`config.mk`:
```
export PLATFORM = ihp-sg13g2
export DESIGN_NAME = program_fetch_sequencer
export DESIGN_NICKNAME = d
export VERILOG_FILES = /design/src/rtl/program_fetch_sequencer.sv
export SDC_FILE = /design/constraint.sdc
export NUM_CORES = 1
export LEC_CHECK = 0
export CORE_MARGIN = 22
export CORE_UTILIZATION = 40
export CTS_BUF_LIST = sg13g2_buf_4 sg13g2_buf_8
export CTS_CLUSTER_DIAMETER = 40
export DETAILED_ROUTE_END_ITERATION = 8
export DONT_BUFFER_PORTS = 1
export HOLD_SLACK_MARGIN = 0.05
export PLACE_DENSITY_LB_ADDON = 0.15
export SLEW_MARGIN = 10
export SYNTH_ARGS = -nofsm -noshare
export SYNTH_HDL_FRONTEND = slang
export SYNTH_SLANG_ARGS = --single-unit
export TNS_END_PERCENT = 1
```
`constraint.sdc`:
```
create_clock -name clk -period 2.1 [get_ports clk]
set_input_delay 0.105 -clock clk [delete_from_list [all_inputs] [get_ports clk]]
set_output_delay 0.105 -clock clk [all_outputs]
set_load 0.05 [all_outputs]
```
`src/rtl/program_fetch_sequencer.sv`:
```
// Instruction fetch sequencer: addresses a combinational program ROM, registers the
// returned instruction and presents it to the core through a valid/ready handshake.
module program_fetch_sequencer #(
  parameter int PROG_LEN = 10,
  parameter int CNT_W    = 8
) (
  input  logic             clk,
  input  logic             rst,
  input  logic             start,
  input  logic             abort,
  output logic [3:0]       s,
  input  logic [7:0]       inst,
  output logic [7:0]       ir,
  output logic             ir_valid,
  input  logic             ir_ready,
  input  logic             jump,
  input  logic [3:0]       jump_addr,
  output logic [3:0]       pc,
  output logic             done,
  output logic [CNT_W-1:0] count
);

  typedef enum logic [1:0] {IDLE, HOLD, DONE} state_t;

  localparam logic [4:0] LEN  = 5'(PROG_LEN);
  localparam logic [3:0] LAST = 4'(PROG_LEN - 1);

  state_t     state, state_nx;
  logic [3:0] next_addr;
  logic       accept;
  logic       at_end;
  logic       load;
  logic       cnt_clr;
  logic       cnt_inc;

  always_comb begin
    state_nx  = state;
    load      = 1'b0;
    cnt_clr   = 1'b0;
    cnt_inc   = 1'b0;
    s         = 4'd0;
    ir_valid  = (state == HOLD);
    done      = (state == DONE);
    next_addr = jump ? jump_addr : pc + 4'd1;
    accept    = (state == HOLD) && ir_ready;
    at_end    = jump ? ({1'b0, jump_addr} >= LEN) : (pc == LAST);

    case (state)
      IDLE, DONE: begin
        // s is 0 here, so inst already carries the first instruction
        if (start) begin
          state_nx = HOLD;
          load     = 1'b1;
          cnt_clr  = 1'b1;
        end
      end
      HOLD: begin
        s = ir_ready ? next_addr : pc;
        if (accept) begin
          cnt_inc = 1'b1;
          if (at_end) state_nx = DONE;
          else        load     = 1'b1;
        end
      end
      default: state_nx = IDLE;
    endcase

    if (abort) begin
      state_nx = IDLE;
      load     = 1'b0;
      cnt_clr  = 1'b0;
      cnt_inc  = 1'b0;
    end
  end

  always_ff @(posedge clk or posedge rst) begin
    if (rst) begin
      state <= IDLE;
      ir    <= '0;
      pc    <= '0;
      count <= '0;
    end else begin
      state <= state_nx;
      if (load) begin
        ir <= inst;
        pc <= s;
      end
      if (cnt_clr)                     count <= '0;
      else if (cnt_inc && count != '1) count <= count + CNT_W'(1);
    end
  end

endmodule

```
==> results of run 1 <==
cell families (layout without fill, tap and decap cells):
group / count (synthesis) / after routing / share of synthesized area
AOI/OAI and AO/OA: 21 / 21 / 0.1032
buffers and inverters: 11 / 32 / 0.04738
xor gates and xnor gates: 1 / 1 / 0.006768
and+or+nand+nor: 47 / 47 / 0.2124
muxes: 15 / 15 / 0.1278
DFF: 22 / 22 / 0.5025
power groups by stage:
| stage | clock network (mW) | logic, mW | registers [mW] |
|---|---|---|---|
| 4_1_cts | 0.192 | 0.127 | 0.736 |
| 3_5_place_dp | 0 | 0.117 | 0.743 |
| 5_1_grt | 0.210 | 0.140 | 0.741 |
| 2_1_floorplan | 0 | 0.0879 | 0.744 |
| 3_3_place_gp | 0 | 0.115 | 0.744 |
| 6_report | 0.183 | 0.128 | 0.734 |
registers in the layout, summed over array words and instances, names as in the netlist:
name / count
count: 8
ir: 8
pc: 4
state: 2
layer usage:
metal / vias to the layer above / GRT usage
Metal5: - / 0
Metal4: 0 / 0
Metal3: 8 / 0.07471
Metal2: 412 / 0.1235
Metal1: 478 / -
synth_stat cells:
library cell,number,share of area
nand2_1,4,0.014
a21o_1,5,0.030
nor2_1,8,0.027
nand4_1,3,0.015
or2_1,2,0.0085
mux2_1,14,0.12
nand3b_1,5,0.030
nor3_1,5,0.021
nand2b_2,1,0.0068
and4_1,1,0.0068
buf_4,2,0.014
o21ai_1,6,0.025
inv_4,1,0.0051
inv_1,7,0.018
mux2_2,1,0.0093
xnor2_1,1,0.0068
buf_8,1,0.011
a21oi_1,7,0.030
nand2_2,1,0.0051
and2_1,6,0.025
nand2b_1,2,0.0085
or4_1,1,0.0068
nor4_1,1,0.0051
a221oi_1,2,0.014
a22oi_1,1,0.0051
dfrbpq_1,22,0.50
nand3_1,4,0.017
nor2b_1,1,0.0042
or3_1,2,0.012
critical path: stages (launching register included):
cell	delay, ns
dfrbpq_1	0.19
nand2b_2	0.14
inv_4	0.09
nand3b_1	0.26
nand3b_1	0.25
nand2_2	0.10
buf_1	0.23
mux2_1	0.22
stage by stage:
stage / setup slack (ns) / cell area (um2) / hold slack (ns) / power, mW / util
CTS: 0.4726 / 2348 / 0.05287 / 1.055 / 0.4481
global placement: 0.6011 / 2150 / 0.2354 / 0.8586 / 0.4103
finish: 0.4970 / 2380 / 0.07608 / 1.045 / 0.4543
floorplan: 0.8076 / 2145 / 0.2333 / 0.8320 / -
global route: 0.3162 / 2380 / 0.06893 / 1.090 / 0.4543
detailed placement: 0.4869 / 2150 / 0.2355 / 0.8607 / 0.4103
cells in the final DEF (no fill, tap or decap), types with 3 or more instances in the layout:
master          n
o21ai_1         6
dlygate4sd3_1   9
and2_1          6
inv_1           9
nor2_1          8
buf_1           8
dfrbpq_1       22
nor3_1          5
nand2_1         4
a21oi_1         7
nand3b_1        5
a21o_1          5
nand4_1         3
buf_4           5
nand3_1         4
mux2_1         14
timing repair:
item / CTS / global route
hold buffers: 7 / 2
setup endpoints to repair: 0 / 0
endpoints found under the hold margin: 7 / 2
cell type report:
class	instances	area [um2]
clock inverters	2	10.89
flip-flops and latches	22	1078
inverters	8	48.99
repair buffers	17	205.0
fillers	319	2859
clock buffers	5	72.58
multi-input cells	84	965.3
how the worst max path moves through the flow:
stage	startpoint	end	slack, ns	depth (start not counted)
6_report	state[1]$_DFFE_PP0P_	ir[5]$_DFFE_PP0P_	0.50	7
5_1_grt	state[1]$_DFFE_PP0P_	ir[4]$_DFFE_PP0P_	0.32	7
4_1_cts	state[1]$_DFFE_PP0P_	ir[5]$_DFFE_PP0P_	0.47	7
3_5_place_dp	state[1]$_DFFE_PP0P_	ir[5]$_DFFE_PP0P_	0.49	7
3_3_place_gp	state[1]$_DFFE_PP0P_	ir[2]$_DFFE_PP0P_	0.60	7
2_1_floorplan	pc[0]$_DFFE_PP0P_	pc[1]$_DFFE_PP0P_	0.81	5
==> results.cfg, run 1 <==
[status]
status = complete, no violations

[clock_tree]
insertion_delay_ns = 0.19
cts_tree = done
cts_setup_buffers = 0
htree_levels = 2
root_buffer = buf_4
cts_buffer_depth = 2
cts_resized = 0
cts.sinks = 22
cts_buffers = 5
clk_pin_slew_worst_paths_ns = 0.05

[final_layout]
layout.nets = 156
stdcell_count = 138
num_antenna_cells = 0
area_delta_synth_final_pct = 11.00
drive_above_1_share = 0.06522

[power]
powerDensity_nw_per_um2 = 438.8
leakagePower_nw = 188.8
clockPowerShare = 0.175
sw_frac_of_total = 0.2523
switchingPower_mw = 0.2636
p_int_mw = 0.7809
power_frac_seq = 0.703
vdd_drop_max_mv = 1.673
p_comb_frac = 0.122

[worst_setup_path]
r2r_end = ir[5]$_DFFE_PP0P_
reg2regPathDepth = 7
r2r_slack_ns = 0.50
critPathArrivalTime_ns = 1.67
end_kind = register
crit_type = reg -> reg
rr_startpoint = state[1]$_DFFE_PP0P_
worstSetupStartpointType = register
cp.required_ns = 2.17
cp_max_fo = 8

[grt]
antenna_found_initial = 0
track_usage = 0.04804
grt_remaining_overflow = 0
grt_max_degree = 9
grt_first_pass_wirelength_um = 7005
grt_pass1_vias = 959

[route]
wl_metal2_um = 2507
routed-wl-metal3_um = 1992
wl_per_cell_um = 33.00
dr.pass1.iters = 4
top_layer = Metal4
drt_iter0_drc = 24
drt-total-wl_um = 4554
wl_metal4_um = 55
vias = 898
viasPerCell = 6.507
drc = 0
ant_nets = 0

[synthesis]
synth_cell_types = 29
synth_nets = 135
syn_inst = 117
synth-seq-cells = 22
avgSynthCellArea_um2 = 18.33
ys_seq_area_frac = 0.5025
yosysWarnings = 1
synth_area_um2 = 2145

[timing]
fmax_mhz = 623.8
setup-violations-final = 0
setup-tns-final_ns = 0
relSlewSlack = 0.7823
hold_viol = 0
drv_fanout = 0
drv_slew = 0
worstMarginPinSlew_ns = 0.5458
rsz0062_at_grt = false
fin_crit_sh = 0.7633
final.setup_skew_ns = 0.004038
post-route-min-period_ns = 1.603

[flow_run]
cap_viol_max_count = 0

[place]
numPortBuffers = 0
dpl.hpwl_um = 3470
globalplace.congestion = 0.5323
placedCellCount = 122

[die]
fp.dieW_um = 117.2
core_um2 = 5240
start_util = 0.4093
dieHeight_um = 117.2
dieArea_um2 = 13740
ios = 44
n_tap_cell = 0
row_count = 19

[hold_path]
hold_class = in -> reg
worstHoldStart = abort
hold_end = state[1]$_DFFE_PP0P_
holdPathStages = 2
Power figures use the tool's default switching activity.
==> inputs of run 2 (changes only) <==
clock period = 1.4 ns   (was 2.1 ns; I/O delays follow)
==> run 2 against run 1 <==
Effect of this change: sequential share of layout area decreased by 2.2 points; global-route usage decreased by 0.12 points; largest cell class unchanged; cell count increased by 11%; non-clock buffer count increased by 15; die area unchanged; critical endpoint is now s[1]; core utilization increased by 2.3 points; clock skew about the same; design area increased by 5.1%; critical path depth decreased by 1; wire length decreased by 2.4%.
==> results.cfg, run 2 (same netlist as run 1, synthesis figures left out) <==
[place]
placedCellCount = 136
globalplace.congestion = 0.5353
numPortBuffers = 0
dpl.hpwl_um = 3532

[power]
vdd_drop_max_mv = 3.147
powerDensity_nw_per_um2 = 628.5
leakagePower_nw = 185.5

[clock_tree]
cts_setup_buffers = 0
cts_tree = done
cts.sinks = 22
cts_resized = 0
cts_hold_buf = 10
htree_levels = 2
insertion_delay_ns = 0.19
root_buffer = buf_4
clk_pin_slew_worst_paths_ns = 0.04
cts_buffer_depth = 2
cts_buffers = 5

[timing]
hold_viol = 0
drv_fanout = 0
drv_slew = 0
worstMarginPinSlew_ns = 0.4448
setup-violations-final = 0
post-route-min-period_ns = 1.291
setup-tns-final_ns = 0
final.setup_skew_ns = 0.003755
relSlewSlack = 0.8226
fin_crit_sh = 0.9220
fmax_mhz = 774.7
rsz0062_at_grt = false

[route]
dr.pass1.iters = 4
wl_per_cell_um = 29.05
vias = 937
drc = 0
viasPerCell = 6.124
drt_iter0_drc = 40
ant_nets = 0
drt-total-wl_um = 4444

[worst_setup_path]
crit_type = reg -> out
worstSetupStartpointType = register
cp_max_fo = 6
end_kind = output pin
critPathArrivalTime_ns = 1.22
cp.required_ns = 1.33

[die]
ios = 44
n_tap_cell = 0
row_count = 19
fp.dieW_um = 117.2
start_util = 0.4093
dieArea_um2 = 13740
dieHeight_um = 117.2
core_um2 = 5240

[grt]
track_usage = 0.04685
grt_max_degree = 9
grt_pass1_vias = 1010
antenna_found_initial = 0
grt_remaining_overflow = 0
grt_first_pass_wirelength_um = 6984

[final_layout]
most-common-layout-cells = dfrbpq_1, buf_1, mux2_1
drive_above_1_share = 0.07190
layout.nets = 171
stdcell_count = 153
largestRegisters = count (8), ir (8), pc (4)
fill_cells = 299
area_delta_synth_final_pct = 16.67
layout_commonest_cell = dfrbpq_1
num_antenna_cells = 0

[hold_path]
hold_class = in -> reg

[status]
status = complete, no violations

[flow_run]
cap_viol_max_count = 0
[run 2: worst max-delay path, stage by stage, from the launching register on]
cell      delay [ns]
dfrbpq_1        0.24
buf_2           0.19
nand3b_1        0.11
a21oi_1         0.10
a221oi_1        0.05
nor2_1          0.10
buf_1           0.24
[run 2: through the flow]
stage,total power [mW],hold slack [ns],area [um2],setup WS [ns],utilization
6_report,1.573,0.06538,2502,0.1092,0.4775
5_1_grt,1.633,0.06900,2502,0.02766,0.4775
4_1_cts,1.588,0.05651,2502,0.1042,0.4775
3_5_place_dp,1.299,0.2004,2255,0.1424,0.4304
3_3_place_gp,1.295,0.2002,2255,0.2078,0.4304
2_1_floorplan,1.248,0.1983,2145,0.1076,-
[run 2: metal layers]
| metal | global-route usage | vias to the layer above | routed length [um] |
|---|---|---|---|
| Metal2 | 0.1187 | 425 | 2495 |
| Metal3 | 0.07419 | 4 | 1942 |
| Metal1 | - | 508 | - |
| Metal5 | 0 | - | 0 |
| Metal4 | 0 | 0 | 5 |
[run 2: cell type report]
| class | instances | area (um2) | area share |
|---|---|---|---|
| Inverter | 8 | 48.99 | 0.01958 |
| Sequential cell | 22 | 1078 | 0.4307 |
| Clock inverter | 2 | 10.89 | 0.004351 |
| Clock buffer | 5 | 72.58 | 0.02901 |
| Multi-Input combinational cell | 84 | 965.3 | 0.3858 |
| Timing Repair Buffer | 32 | 326.6 | 0.1305 |
[run 2: path summary, 6_finish.rpt]
kind,start,end,slack [ns],depth (start not counted)
worst max-delay path,pc[0]$_DFFE_PP0P_,s[1],0.11,6
max in group asynchronous,rst,count[6]$_DFFE_PP0P_,0.93,2
worst max register to register,state[1]$_DFFE_PP0P_,ir[4]$_DFFE_PP0P_,0.15,7
min in group asynchronous,rst,ir[1]$_DFFE_PP0P_,0.16,1
worst min-delay path,abort,state[1]$_DFFE_PP0P_,0.07,3
worst min register to register,state[1]$_DFFE_PP0P_,state[1]$_DFFE_PP0P_,0.33,2
[run 2: report_power, final]
| part | internal [mW] | switching (mW) |
|---|---|---|
| combinational | 0.0945 | 0.127 |
| clock | 0.136 | 0.137 |
| sequential | 0.949 | 0.129 |
==> inputs of run 3 (changes only) <==
--- a/config.mk
+++ b/config.mk
@@ -15,3 +15,2 @@
 export PLACE_DENSITY_LB_ADDON = 0.15
-export SLEW_MARGIN = 10
 export SYNTH_ARGS = -nofsm -noshare
--- a/constraint.sdc
+++ b/constraint.sdc
@@ -3,2 +3,2 @@
 set_output_delay 0.07 -clock clk [all_outputs]
-set_load 0.05 [all_outputs]
+set_load 0.02 [all_outputs]
==> run 3 against run 2 <==
Effect of this change: worst setup slack worse by 0.019 ns; non-clock buffer count unchanged; global-route usage up 0.16 points; register-to-register slack worse by 0.06 ns; worst hold slack better by 0.010 ns; sequential share of layout area down 0.37 points; fmax down 1.5%; sequential power down 6%; critical endpoint is now state[1]$_DFFE_PP0P_; largest cell class unchanged.
==> results.cfg, run 3 (same netlist as run 1, synthesis figures left out) <==
[clock_tree]
cts_tree = done
insertion_delay_ns = 0.19
cts_buffers = 5
cts_setup_buffers = 0
htree_levels = 2
clk_pin_slew_worst_paths_ns = 0.04
root_buffer = buf_4
cts.sinks = 22
cts_buffer_depth = 2

[route]
drt_iter0_drc = 31
ant_nets = 0
dr.pass1.iters = 4
viasPerCell = 6.105
wl_per_cell_um = 29.09
drc = 0
vias = 934
drt-total-wl_um = 4451

[power]
sw_frac_of_total = 0.1991
power_mw = 1.473
clockPowerShare = 0.182
leakagePower_nw = 184.5
p_int_mw = 1.179
powerDensity_nw_per_um2 = 583.5
p_comb_frac = 0.128
vdd_drop_max_mv = 2.975
power_frac_seq = 0.690
switchingPower_mw = 0.2933

[die]
dieHeight_um = 117.2
fp.dieW_um = 117.2
ios = 44
start_util = 0.4093
dieArea_um2 = 13740
n_tap_cell = 0
core_um2 = 5240
row_count = 19

[final_layout]
area_delta_synth_final_pct = 17.68
most-common-layout-cells = dfrbpq_1, buf_1, mux2_1
drive_above_1_share = 0.07843
largestRegisters = count (8), ir (8), pc (4)
layout_commonest_cell = dfrbpq_1
stdcell_count = 153
final_area_um2 = 2524
layout.nets = 171
num_antenna_cells = 0
finish.utilization = 0.4816

[timing]
drv_fanout = 0
fin_crit_sh = 0.9357
worstMarginPinSlew_ns = 0.2111
setup-violations-final = 0
fmax_mhz = 763.4
setup-tns-final_ns = 0
final.setup_skew_ns = 0.004356
relSlewSlack = 0.9158
hold_ws_ns = 0.07536
post-route-min-period_ns = 1.310
rsz0062_at_grt = false
hold_viol = 0
drv_slew = 0
worst_slack_ns = 0.09006

[worst_setup_path]
end_kind = register
crit_type = reg -> reg
r2r_slack_ns = 0.09
worstSetupStartpointType = register
critPathArrivalTime_ns = 1.38
cp_max_fo = 3
cp.required_ns = 1.47

[grt]
grt_pass1_vias = 1000
antenna_found_initial = 0
grt_remaining_overflow = 0
grt_max_degree = 9
grt_first_pass_wirelength_um = 7041
track_usage = 0.04841

[place]
place_ws_ns = 0.1348
placedCellCount = 134
globalplace.congestion = 0.5355
placed_area_um2 = 2239
numPortBuffers = 0
dpl.hpwl_um = 3471

[status]
status = complete, no violations

[hold_path]
hold_class = in -> async

[flow_run]
cap_viol_max_count = 0
==> run 3: cell type report <==
type | instances | area, um2
clock inverters | 2 | 10.89
fillers | 300 | 2716
flip-flops and latches | 22 | 1078
multi-input cells | 84 | 968.9
inverters | 8 | 48.99
clock buffers | 5 | 72.58
repair buffers | 32 | 344.7
==> run 3: critical path, stage by stage, from the launching register on <==
cell and delay [ns]:
dfrbpq_1 0.20, nor2_2 0.09, nand3b_1 0.09, dlygate4sd3_1 0.39
o21ai_1 0.04, dlygate4sd3_1 0.38
==> run 3: path summary, 6_finish.rpt <==
check | from | depth (start not counted) | to
min reg2reg | ir[0]$_DFFE_PP0P_ | 1 | ir[0]$_DFFE_PP0P_
min in group clk | ir_ready | 3 | state[0]$_DFFE_PP0P_
max in group asynchronous | rst | 3 | count[7]$_DFFE_PP0P_
min | rst | 1 | ir[6]$_DFFE_PP0P_
max reg2reg | state[0]$_DFFE_PP0P_ | 5 | state[1]$_DFFE_PP0P_
max | state[0]$_DFFE_PP0P_ | 5 | state[1]$_DFFE_PP0P_
==> run 3: power groups by stage <==
stage	Sequential [mW]	Combinational [mW]	Clock [mW]
global route	1.03	0.209	0.302
finish	1.02	0.189	0.268
floorplan	1.03	0.120	0
detailed placement	1.03	0.171	0
global placement	1.03	0.169	0
CTS	1.02	0.191	0.281
==> run 3: timing repair <==
action / 4_1_cts / 5_1_grt
resized for setup: 0 / 2
endpoints found under the hold margin: 10 / 0
hold buffers: 12 / 0
endpoints found under the setup margin: 0 / 2
==> run 3: routing by layer <==
metal	global-route usage	vias to the layer above	wire [um]
Metal5	0	-	0
Metal4	0	0	33
Metal1	-	505	-
Metal3	0.07445	13	1922
Metal2	0.1256	416	2496
